--- config.mk ---
export PLATFORM = ihp-sg13g2
export DESIGN_NAME = alu_seq_unit
export DESIGN_NICKNAME = d
export VERILOG_FILES = /design/src/rtl/alu_seq_unit.sv
export SDC_FILE = /design/constraint.sdc
export NUM_CORES = 1
export LEC_CHECK = 0
export BUFFER_PORTS_ARGS = -buffer_cell sg13g2_buf_1
export CAP_MARGIN = 15
export CORE_MARGIN = 30
export CORE_UTILIZATION = 55
export DETAILED_ROUTE_END_ITERATION = 8
export PLACE_DENSITY_LB_ADDON = 0.2
export SYNTH_ARGS = -nofsm -noshare
export SYNTH_HDL_FRONTEND = slang
export SYNTH_SLANG_ARGS = --single-unit
export TNS_END_PERCENT = 50
--- constraint.sdc ---
create_clock -name clk -period 4.8 [get_ports clk]
set_input_delay 0.24 -clock clk [delete_from_list [all_inputs] [get_ports clk]]
set_output_delay 0.24 -clock clk [all_outputs]
set_load 0.02 [all_outputs]
--- src/rtl/alu_seq_unit.sv ---
// Multi-cycle execute unit: ALU command decode, single-cycle data ops,
// iterative 1-bit/cycle barrel shift and shift-add multiply.
module alu_seq_unit #(
  parameter int WIDTH  = 32,
  parameter bit MUL_EN = 1'b1
) (
  input  logic                     clk,
  input  logic                     reset,
  input  logic                     start,
  output logic                     ready,
  input  logic                     alu_op,
  input  logic                     s,
  input  logic [3:0]               cmd,
  input  logic                     mul,
  input  logic [1:0]               sh_type,
  input  logic [$clog2(WIDTH)-1:0] shamt,
  input  logic [WIDTH-1:0]         src_a,
  input  logic [WIDTH-1:0]         src_b,
  output logic [WIDTH-1:0]         result,
  output logic [3:0]               flags,
  output logic [1:0]               flag_w,
  output logic                     no_write,
  output logic                     done
);

  localparam int SW = $clog2(WIDTH);
  localparam int CW = $clog2(WIDTH + 1);

  typedef enum logic [1:0] {
    S_IDLE, S_SHIFT, S_MUL
  } state_t;

  typedef enum logic [2:0] {
    K_ADD, K_SUB, K_AND, K_EOR,
    K_ORR, K_MOV, K_MUL, K_NOP
  } kind_t;

  state_t state_q, state_d;
  kind_t  kind;

  logic [1:0]       fw_d, fw_q, sh_t_q;
  logic             nw_d;
  logic [WIDTH:0]   sum, diff, sh_in, sh_st;
  logic [WIDTH-1:0] res1, val_q, op_a, op_b, mul_nxt;
  logic             c1, v1;
  logic [CW-1:0]    cnt_q;
  logic             accept, multi, fin;
  logic [WIDTH-1:0] fin_res;
  logic             fin_c, fin_v, fin_nw;
  logic [1:0]       fin_fw;

  // One shift step: returns {bit shifted out, shifted value}
  function automatic logic [WIDTH:0] sh1(
    input logic [1:0]       t,
    input logic [WIDTH-1:0] v
  );
    case (t)
      2'b00:   sh1 = {v[WIDTH-1], v[WIDTH-2:0], 1'b0};
      2'b01:   sh1 = {v[0], 1'b0, v[WIDTH-1:1]};
      2'b10:   sh1 = {v[0], v[WIDTH-1], v[WIDTH-1:1]};
      default: sh1 = {v[0], v[0], v[WIDTH-1:1]};
    endcase
  endfunction

  assign ready   = (state_q == S_IDLE);
  assign accept  = start & ready;
  assign sum     = {1'b0, src_a} + {1'b0, src_b};
  assign diff    = {1'b0, src_a} - {1'b0, src_b};
  assign sh_in   = sh1(sh_type, src_b);
  assign sh_st   = sh1(sh_t_q, val_q);
  assign mul_nxt = val_q + (op_b[0] ? op_a : '0);
  assign multi   = (kind == K_MUL) ||
                   (kind == K_MOV && shamt > SW'(1));

  always_comb begin
    kind = K_ADD;
    fw_d = 2'b00;
    nw_d = 1'b0;
    if (alu_op) begin
      if (mul && MUL_EN) begin
        kind = K_MUL;
        fw_d = {s, 1'b0};
      end else begin
        unique case (cmd)
          4'b0100: begin kind = K_ADD; fw_d = {s, s}; end
          4'b0010: begin kind = K_SUB; fw_d = {s, s}; end
          4'b0000: begin kind = K_AND; fw_d = {s, 1'b0}; end
          4'b0001: begin kind = K_EOR; fw_d = {s, 1'b0}; end
          4'b1100: begin kind = K_ORR; fw_d = {s, 1'b0}; end
          4'b1101: begin kind = K_MOV; fw_d = {s, 1'b0}; end
          4'b1010: begin kind = K_SUB; fw_d = 2'b11; nw_d = 1'b1; end
          4'b1011: begin kind = K_ADD; fw_d = 2'b11; nw_d = 1'b1; end
          4'b1000: begin kind = K_AND; fw_d = 2'b10; nw_d = 1'b1; end
          default: begin kind = K_NOP; nw_d = 1'b1; end
        endcase
      end
    end
  end

  always_comb begin
    res1 = '0;
    c1   = 1'b0;
    v1   = 1'b0;
    unique case (kind)
      K_ADD: begin
        res1 = sum[WIDTH-1:0];
        c1   = sum[WIDTH];
        v1   = (src_a[WIDTH-1] == src_b[WIDTH-1]) &&
               (sum[WIDTH-1] != src_a[WIDTH-1]);
      end
      K_SUB: begin
        res1 = diff[WIDTH-1:0];
        c1   = ~diff[WIDTH];
        v1   = (src_a[WIDTH-1] != src_b[WIDTH-1]) &&
               (diff[WIDTH-1] != src_a[WIDTH-1]);
      end
      K_AND: res1 = src_a & src_b;
      K_EOR: res1 = src_a ^ src_b;
      K_ORR: res1 = src_a | src_b;
      K_MOV: begin
        if (shamt != '0) {c1, res1} = sh_in;
        else res1 = src_b;
      end
      default: ;
    endcase
  end

  always_comb begin
    state_d = state_q;
    fin     = 1'b0;
    fin_res = res1;
    fin_c   = c1;
    fin_v   = v1;
    fin_fw  = fw_d;
    fin_nw  = nw_d;
    unique case (state_q)
      S_IDLE: begin
        fin = accept && !multi;
        if (accept && multi)
          state_d = (kind == K_MUL) ? S_MUL : S_SHIFT;
      end
      S_SHIFT: begin
        fin     = (cnt_q == CW'(1));
        fin_res = sh_st[WIDTH-1:0];
        fin_c   = sh_st[WIDTH];
        fin_v   = 1'b0;
        fin_fw  = fw_q;
        fin_nw  = 1'b0;
        if (fin) state_d = S_IDLE;
      end
      S_MUL: begin
        fin     = (cnt_q == CW'(1));
        fin_res = mul_nxt;
        fin_c   = 1'b0;
        fin_v   = 1'b0;
        fin_fw  = fw_q;
        fin_nw  = 1'b0;
        if (fin) state_d = S_IDLE;
      end
      default: state_d = S_IDLE;
    endcase
  end

  always_ff @(posedge clk) begin
    if (reset) state_q <= S_IDLE;
    else       state_q <= state_d;
  end

  always_ff @(posedge clk) begin
    if (reset) begin
      result   <= '0;
      flags    <= '0;
      flag_w   <= '0;
      no_write <= 1'b0;
      done     <= 1'b0;
      val_q    <= '0;
      op_a     <= '0;
      op_b     <= '0;
      cnt_q    <= '0;
      sh_t_q   <= '0;
      fw_q     <= '0;
    end else begin
      done <= fin;
      if (fin) begin
        result   <= fin_res;
        flags    <= {fin_res[WIDTH-1], fin_res == '0, fin_c, fin_v};
        flag_w   <= fin_fw;
        no_write <= fin_nw;
      end
      unique case (state_q)
        S_IDLE: begin
          if (accept) begin
            sh_t_q <= sh_type;
            fw_q   <= fw_d;
            op_a   <= src_a;
            op_b   <= src_b;
            if (kind == K_MUL) begin
              val_q <= '0;
              cnt_q <= CW'(WIDTH);
            end else begin
              // first shift step happens on the accept edge
              val_q <= sh_in[WIDTH-1:0];
              cnt_q <= CW'(shamt) - CW'(1);
            end
          end
        end
        S_SHIFT: begin
          val_q <= sh_st[WIDTH-1:0];
          cnt_q <= cnt_q - CW'(1);
        end
        S_MUL: begin
          val_q <= mul_nxt;
          op_a  <= op_a << 1;
          op_b  <= op_b >> 1;
          cnt_q <= cnt_q - CW'(1);
        end
        default: ;
      endcase
    end
  end

endmodule
== Word-level counts from Yosys, hierarchy flattened ==
Index checks and enable logic that the tools add are counted.

* Output and inout bits: 41
* Flip-flop bits (word level): 148
* Logic and storage cells: 118

* Reduce and logical (&&, ||, !) cells: 30
* Mux-type cells: 37
* Add/subtract/negate cells: 5
* Order comparisons: 1
* Bitwise logic cells: 5
* Equality and inequality tests: 28

{| class="wikitable"
|+ Operator list
! kind !! count
|-
| one-hot mux 33 bit (3 select lines) || 2
|-
| 2-to-1 mux 32 bit || 6
|-
| one-hot mux 32 bit (2 select lines) || 3
|-
| one-hot mux 32 bit (6 select lines) || 1
|-
| one-hot mux 32 bit (3 select lines) || 1
|-
| adder 32 x 32 -> 33 bit || 1
|-
| subtractor 32 x 32 -> 33 bit || 1
|-
| adder 32 bit || 1
|-
| bitwise AND 32 bit || 1
|-
| logical NOT 32 bit || 1
|-
| bitwise OR 32 bit || 1
|-
| bitwise XOR 32 bit || 1
|-
| == test 4 bit, second input constant || 5
|-
| one-hot mux 3 bit (6 select lines) || 1
|-
| 2-to-1 mux 2 bit || 6
|-
| 2-to-1 mux 6 bit || 2
|-
| one-hot mux 6 bit (2 select lines) || 1
|-
| OR reduction 2 bit || 6
|-
| AND reduction 2 bit || 5
|-
| == test 3 bit, second input constant || 3
|-
| one-hot mux 2 bit (4 select lines) || 1
|-
| == test 2 x 1 -> 1 bit, second input constant || 3
|-
| == test 2 bit, second input constant || 3
|-
| == test 3 x 2 -> 1 bit, second input constant || 2
|-
| other kinds (29) || 48
|}

== Longest topological paths before layout ==
* Word-level depth: 11
* Mapped depth: 25
* Gate-level depth less buffers: 17

== Worst setup path after synthesis ==
Ideal clock, no wire load.

* Kind: input -> register
* From: in src_a[0]
* To: reg flags[2]
* Slack: 2,021 ps
* Library setup time: 129 ps
* Buffers on the path: 5
* Data required time: 4,671 ps
* Stages: 22
* Arrival time: 2,649 ps
* Cell sequence: buf_8 a21oi_2 a221oi_1 a221oi_1 buf_4 nand3b_1 a21o_1 buf_4 a22oi_1 nor4_2 o21ai_1 buf_1 and2_1 buf_2 o21ai_1 a21o_1 nand4_1 a221oi_1 and4_1 and3_1 nand4_1 o21ai_1

* Cells in the longest elaborated chain, start to end: 4
* Elaborated cells between the ends (all ways): 8
* Those cells by class: 2 x add/sub; 2 x mux; 3 x bitwise; 1 x reduce/logical

{| class="wikitable"
|+ RTL lines
! item !! RTL line !! text
|-
| start: declaration || 17 || <nowiki>input logic [WIDTH-1:0] src_a,</nowiki>
|-
| subtractor 32 x 32 -> 33 bit, or another cell as far along || 68 || <nowiki>assign diff = {1'b0, src_a} - {1'b0, src_b};</nowiki>
|-
| one-hot mux 32 bit (6 select lines) * || 104 || <nowiki>unique case (kind)</nowiki>
|-
| one-hot mux 32 bit (2 select lines) * || 136 || <nowiki>unique case (state_q)</nowiki>
|-
| logical NOT 32 bit * || 186 || <nowiki>flags <= {fin_res[WIDTH-1], fin_res == '0, fin_c, fin_v};</nowiki>
|-
| end signal: assignment || 186 ||
|-
| end: declaration || 20 || <nowiki>output logic [3:0] flags,</nowiki>
|}

Every way passes the cells marked *; elsewhere a longest branch is shown, timed or not.
A chain may end at the register's enable or synchronous reset.

== Final worst setup path ==
* From: reg op_b[0]
* To: reg flags[2]

* Cells in the longest elaborated chain, start to end: 4

{| class="wikitable"
|+ RTL lines
! item !! RTL line !! text
|-
| start: declaration || 44 || <nowiki>logic [WIDTH-1:0] res1, val_q, op_a, op_b, mul_nxt;</nowiki>
|-
| start signal: assignment || 196 || <nowiki>op_b <= src_b;</nowiki>
|-
| start signal: assignment || 214 || <nowiki>op_b <= op_b >> 1;</nowiki>
|-
| 2-to-1 mux 32 bit || 71 || <nowiki>assign mul_nxt = val_q + (op_b[0] ? op_a : '0);</nowiki>
|-
| adder 32 bit || 71 ||
|-
| one-hot mux 32 bit (2 select lines) || 136 ||
|-
| logical NOT 32 bit || 186 ||
|}

No other way between the ends.

==> flow_summary_export.csv <==
group,metric,value,unit
worst_setup_path,cp-start-kind,"flop",
worst_setup_path,worstSetupEndpointType,"flop",
logic_synthesis,synth_area,31100,um2
worst_setup_path,cp.arrival,3990,ps
clocking,htree_levels,5,
global_routing,grt_use_total,0.130,
run_status,violations,"fanout limit",
logic_synthesis,yosysSeqAreaShare,0.231,
timing,slew_headroom,0.490,
worst_setup_path,critical_path.max_fanout,8,
place,dp_hpwl,73600,um
timing,fin_crit_sh,0.781,
timing,setup_violations,0,
floorplanning,fp-row-count,62,
logic_synthesis,synth_area_per_cell,11.3,um2
layout,antenna_cells,0,
global_routing,grt_pass1_vias,19200,
logic_synthesis,yosys_register_bits,147,
timing,skew,6.71,ps
clocking,cts_setup_buffers,0,
logic_synthesis,ys.flop_type,"dfrbpq_1",
worst_setup_path,path_class,"flop to flop",
run_status,status,"finished, violations left",
routing,drtPass1Iterations,5,
clocking,clk_pin_slew,30,ps
global_routing,grt_max_degree,17,
clocking,cts-root-buf,"buf_8",
timing,fmax,267,MHz
floorplanning,die_h,298,um
pwr,power.leakage,1500,nW
place,place.gp.congestion,0.590,
layout,area_delta_synth_final,7.41,%
clocking,clock_path_buffers,3,
floorplanning,die_w,298,um
pwr,finalPower,0.00467,W
clocking,clk_latency,380,ps
layout,drive_gt1_frac,0.0233,
clocking,ctsResizeCount,0,
routing,wire_per_inst,30.9,um
timing,rsz0062_at_grt,"no",
pwr,irDropWorstVdd,3.66,mV
floorplanning,pin_count,122,
clocking,numCtsBuffers,49,
timing,finalMaxSlewViolations,0,
worst_setup_path,required,5050,ps
timing,hold_slack,74.7,ps
logic_synthesis,ys_types,37,
pwr,power_density,140,nW/um2
timing,worst_pin_slew,1280,ps
routing,drtAntennaViolNets,0,
routing,routed_via_density,6.99,
layout,finish.utilization,0.601,
clocking,holdBufCountCts,0,
floorplanning,taps,0,
clocking,cts_tree,"built",
timing,setup_tns,0,ps
routing,routed_wl,91500,um
place,portBuffers,121,
clocking,clock-sinks,147,
logic_synthesis,synth_warnings,1,
routing,drc_errors,0,
layout,finalNetCount,3030,
timing,drv_fanout,1,
job,maxCapViolCount,0,
floorplanning,start_util,0.559,
floorplanning,core_region_area,55700,um2
routing,vias,20700,
global_routing,grt_pass1_wl,136000,um
timing,finalHoldViolations,0,
global_routing,grt_remaining_overflow,0,
global_routing,antenna_found_initial,0,
routing,first_iter_violations,2032,
logic_synthesis,syn_inst,2747,
floorplanning,dieArea,88800,um2
timing,min_period,3750,ps
worst_hold_path,hold_class,"input port to flop",
[metal layers]
| layer | part of all wire | wire (um) | global-route usage | up-vias |
|---|---|---|---|---|
| Metal5 | 0.010 | 960 | 0.00142 | - |
| Metal4 | 0.094 | 8650 | 0.00928 | 84 |
| Metal3 | 0.46 | 42400 | 0.219 | 1331 |
| Metal2 | 0.43 | 39500 | 0.300 | 9530 |
| Metal1 | - | - | - | 9744 |
[critical path, cell delays in order (launching register included)]
cell and delay (ps):
dfrbpq_1 240, buf_1 180, buf_1 180, buf_1 200
buf_1 190, nand2_1 80, xor2_1 130, or4_1 250
nor4_1 190, a221oi_1 230, o21ai_1 250, nor3_1 100
or4_1 230, and4_1 110, nor3_1 130, xor2_1 130
nor2_1 80, nor4_1 380, nand4_1 210, o21ai_1 110
[final timing paths]
check / startpoint / end / slack, ps / cells past startpoint
worst min-delay path: sh_type[1] / sh_t_q[1] / 70 / 3
worst min register to register: result[7] / result[7] / 300 / 2
worst max-delay path: op_b[0] / flags[2] / 1050 / 19
worst max register to register: op_b[0] / flags[2] / 1050 / 19
[synthesized netlist by cell type (8+ instances only)]
| master | n | area share |
|---|---|---|
| or3_1 | 19 | 0.0078 |
| nand3_1 | 87 | 0.025 |
| nand2_1 | 251 | 0.059 |
| nand2b_1 | 58 | 0.017 |
| or4_1 | 14 | 0.0065 |
| a21oi_1 | 219 | 0.064 |
| buf_1 | 299 | 0.070 |
| buf_2 | 45 | 0.013 |
| a221oi_1 | 62 | 0.029 |
| mux2_1 | 44 | 0.026 |
| xor2_1 | 38 | 0.018 |
| inv_1 | 131 | 0.023 |
| and3_1 | 23 | 0.0094 |
| nor2b_1 | 44 | 0.013 |
| nand4_1 | 35 | 0.012 |
| nor2_1 | 371 | 0.086 |
| or2_1 | 28 | 0.0082 |
| a21oi_2 | 8 | 0.0037 |
| and2_1 | 56 | 0.016 |
| a22oi_1 | 140 | 0.049 |
| dfrbpq_1 | 147 | 0.23 |
| buf_8 | 9 | 0.0068 |
| buf_4 | 19 | 0.0089 |
| nor4_1 | 20 | 0.0070 |
| o21ai_1 | 363 | 0.11 |
| nor3_1 | 71 | 0.021 |
| nand3b_1 | 12 | 0.0049 |
| a21o_1 | 48 | 0.020 |
| and4_1 | 9 | 0.0042 |
| xnor2_1 | 65 | 0.030 |
[registers in the layout, indices dropped and copies added (netlist names)]
name and flops:
done 1, op_a 32, sh_t_q 2, no_write 1, flag_w 2, result 32
op_b 32, val_q 32, cnt_q 6, flags 3, state_q 2, fw_q 2
[layout make-up]
| class | count | area (um2) |
|---|---|---|
| fill | 3283 | 22200 |
| multi-input combinational | 2095 | 20100 |
| sequential | 147 | 7200 |
| timing repair buffer | 377 | 2740 |
| clock buffer | 49 | 1500 |
| tie | 147 | 1070 |
| inverter | 132 | 720 |
| clock inverter | 13 | 70.8 |
[logic make-up (layout without fill, tap and decap cells)]
group	after synthesis	after routing	share of synthesized area
flops	147	147	0.231
simple gates	1108	1108	0.303
xor+xnor	103	103	0.0480
compound gates	840	840	0.271
mux	44	44	0.0256
other cells	1	147	0.000233
buf+inv	504	571	0.122
[report_power, final]
part           switching, W  total, W  internal, W
Combinational      0.000815   0.00123     0.000411
Sequential        0.0000981   0.00194      0.00184
Clock              0.000510   0.00151     0.000998
[stage by stage]
stage          setup WS, ps  cell area [um2]  instances
4_1_cts                1210            33400       2960
3_3_place_gp           1170            31900       2898
6_report               1050            33400       2960
3_5_place_dp           1040            31900       2898
2_1_floorplan          2020            32200       2893
5_1_grt                 887            33400       2960
[layout by cell type (no fill, tap or decap), drive strengths merged]
cell type / instances
buf: 426
nor2: 373
o21ai: 363
nand2: 252
a21oi: 227
dfrbpq: 147
tiehi: 147
inv: 145
a22oi: 140
nand3: 87
nor3: 73
xnor2: 65
a221oi: 62
nand2b: 58
and2: 56
a21o: 48
nor2b: 45
mux2: 44
xor2: 38
nand4: 35
or2: 28
nor4: 24
and3: 23
or3: 19
or4: 14
nand3b: 12
and4: 9
Note: power is estimated with default switching activity, not from simulation.
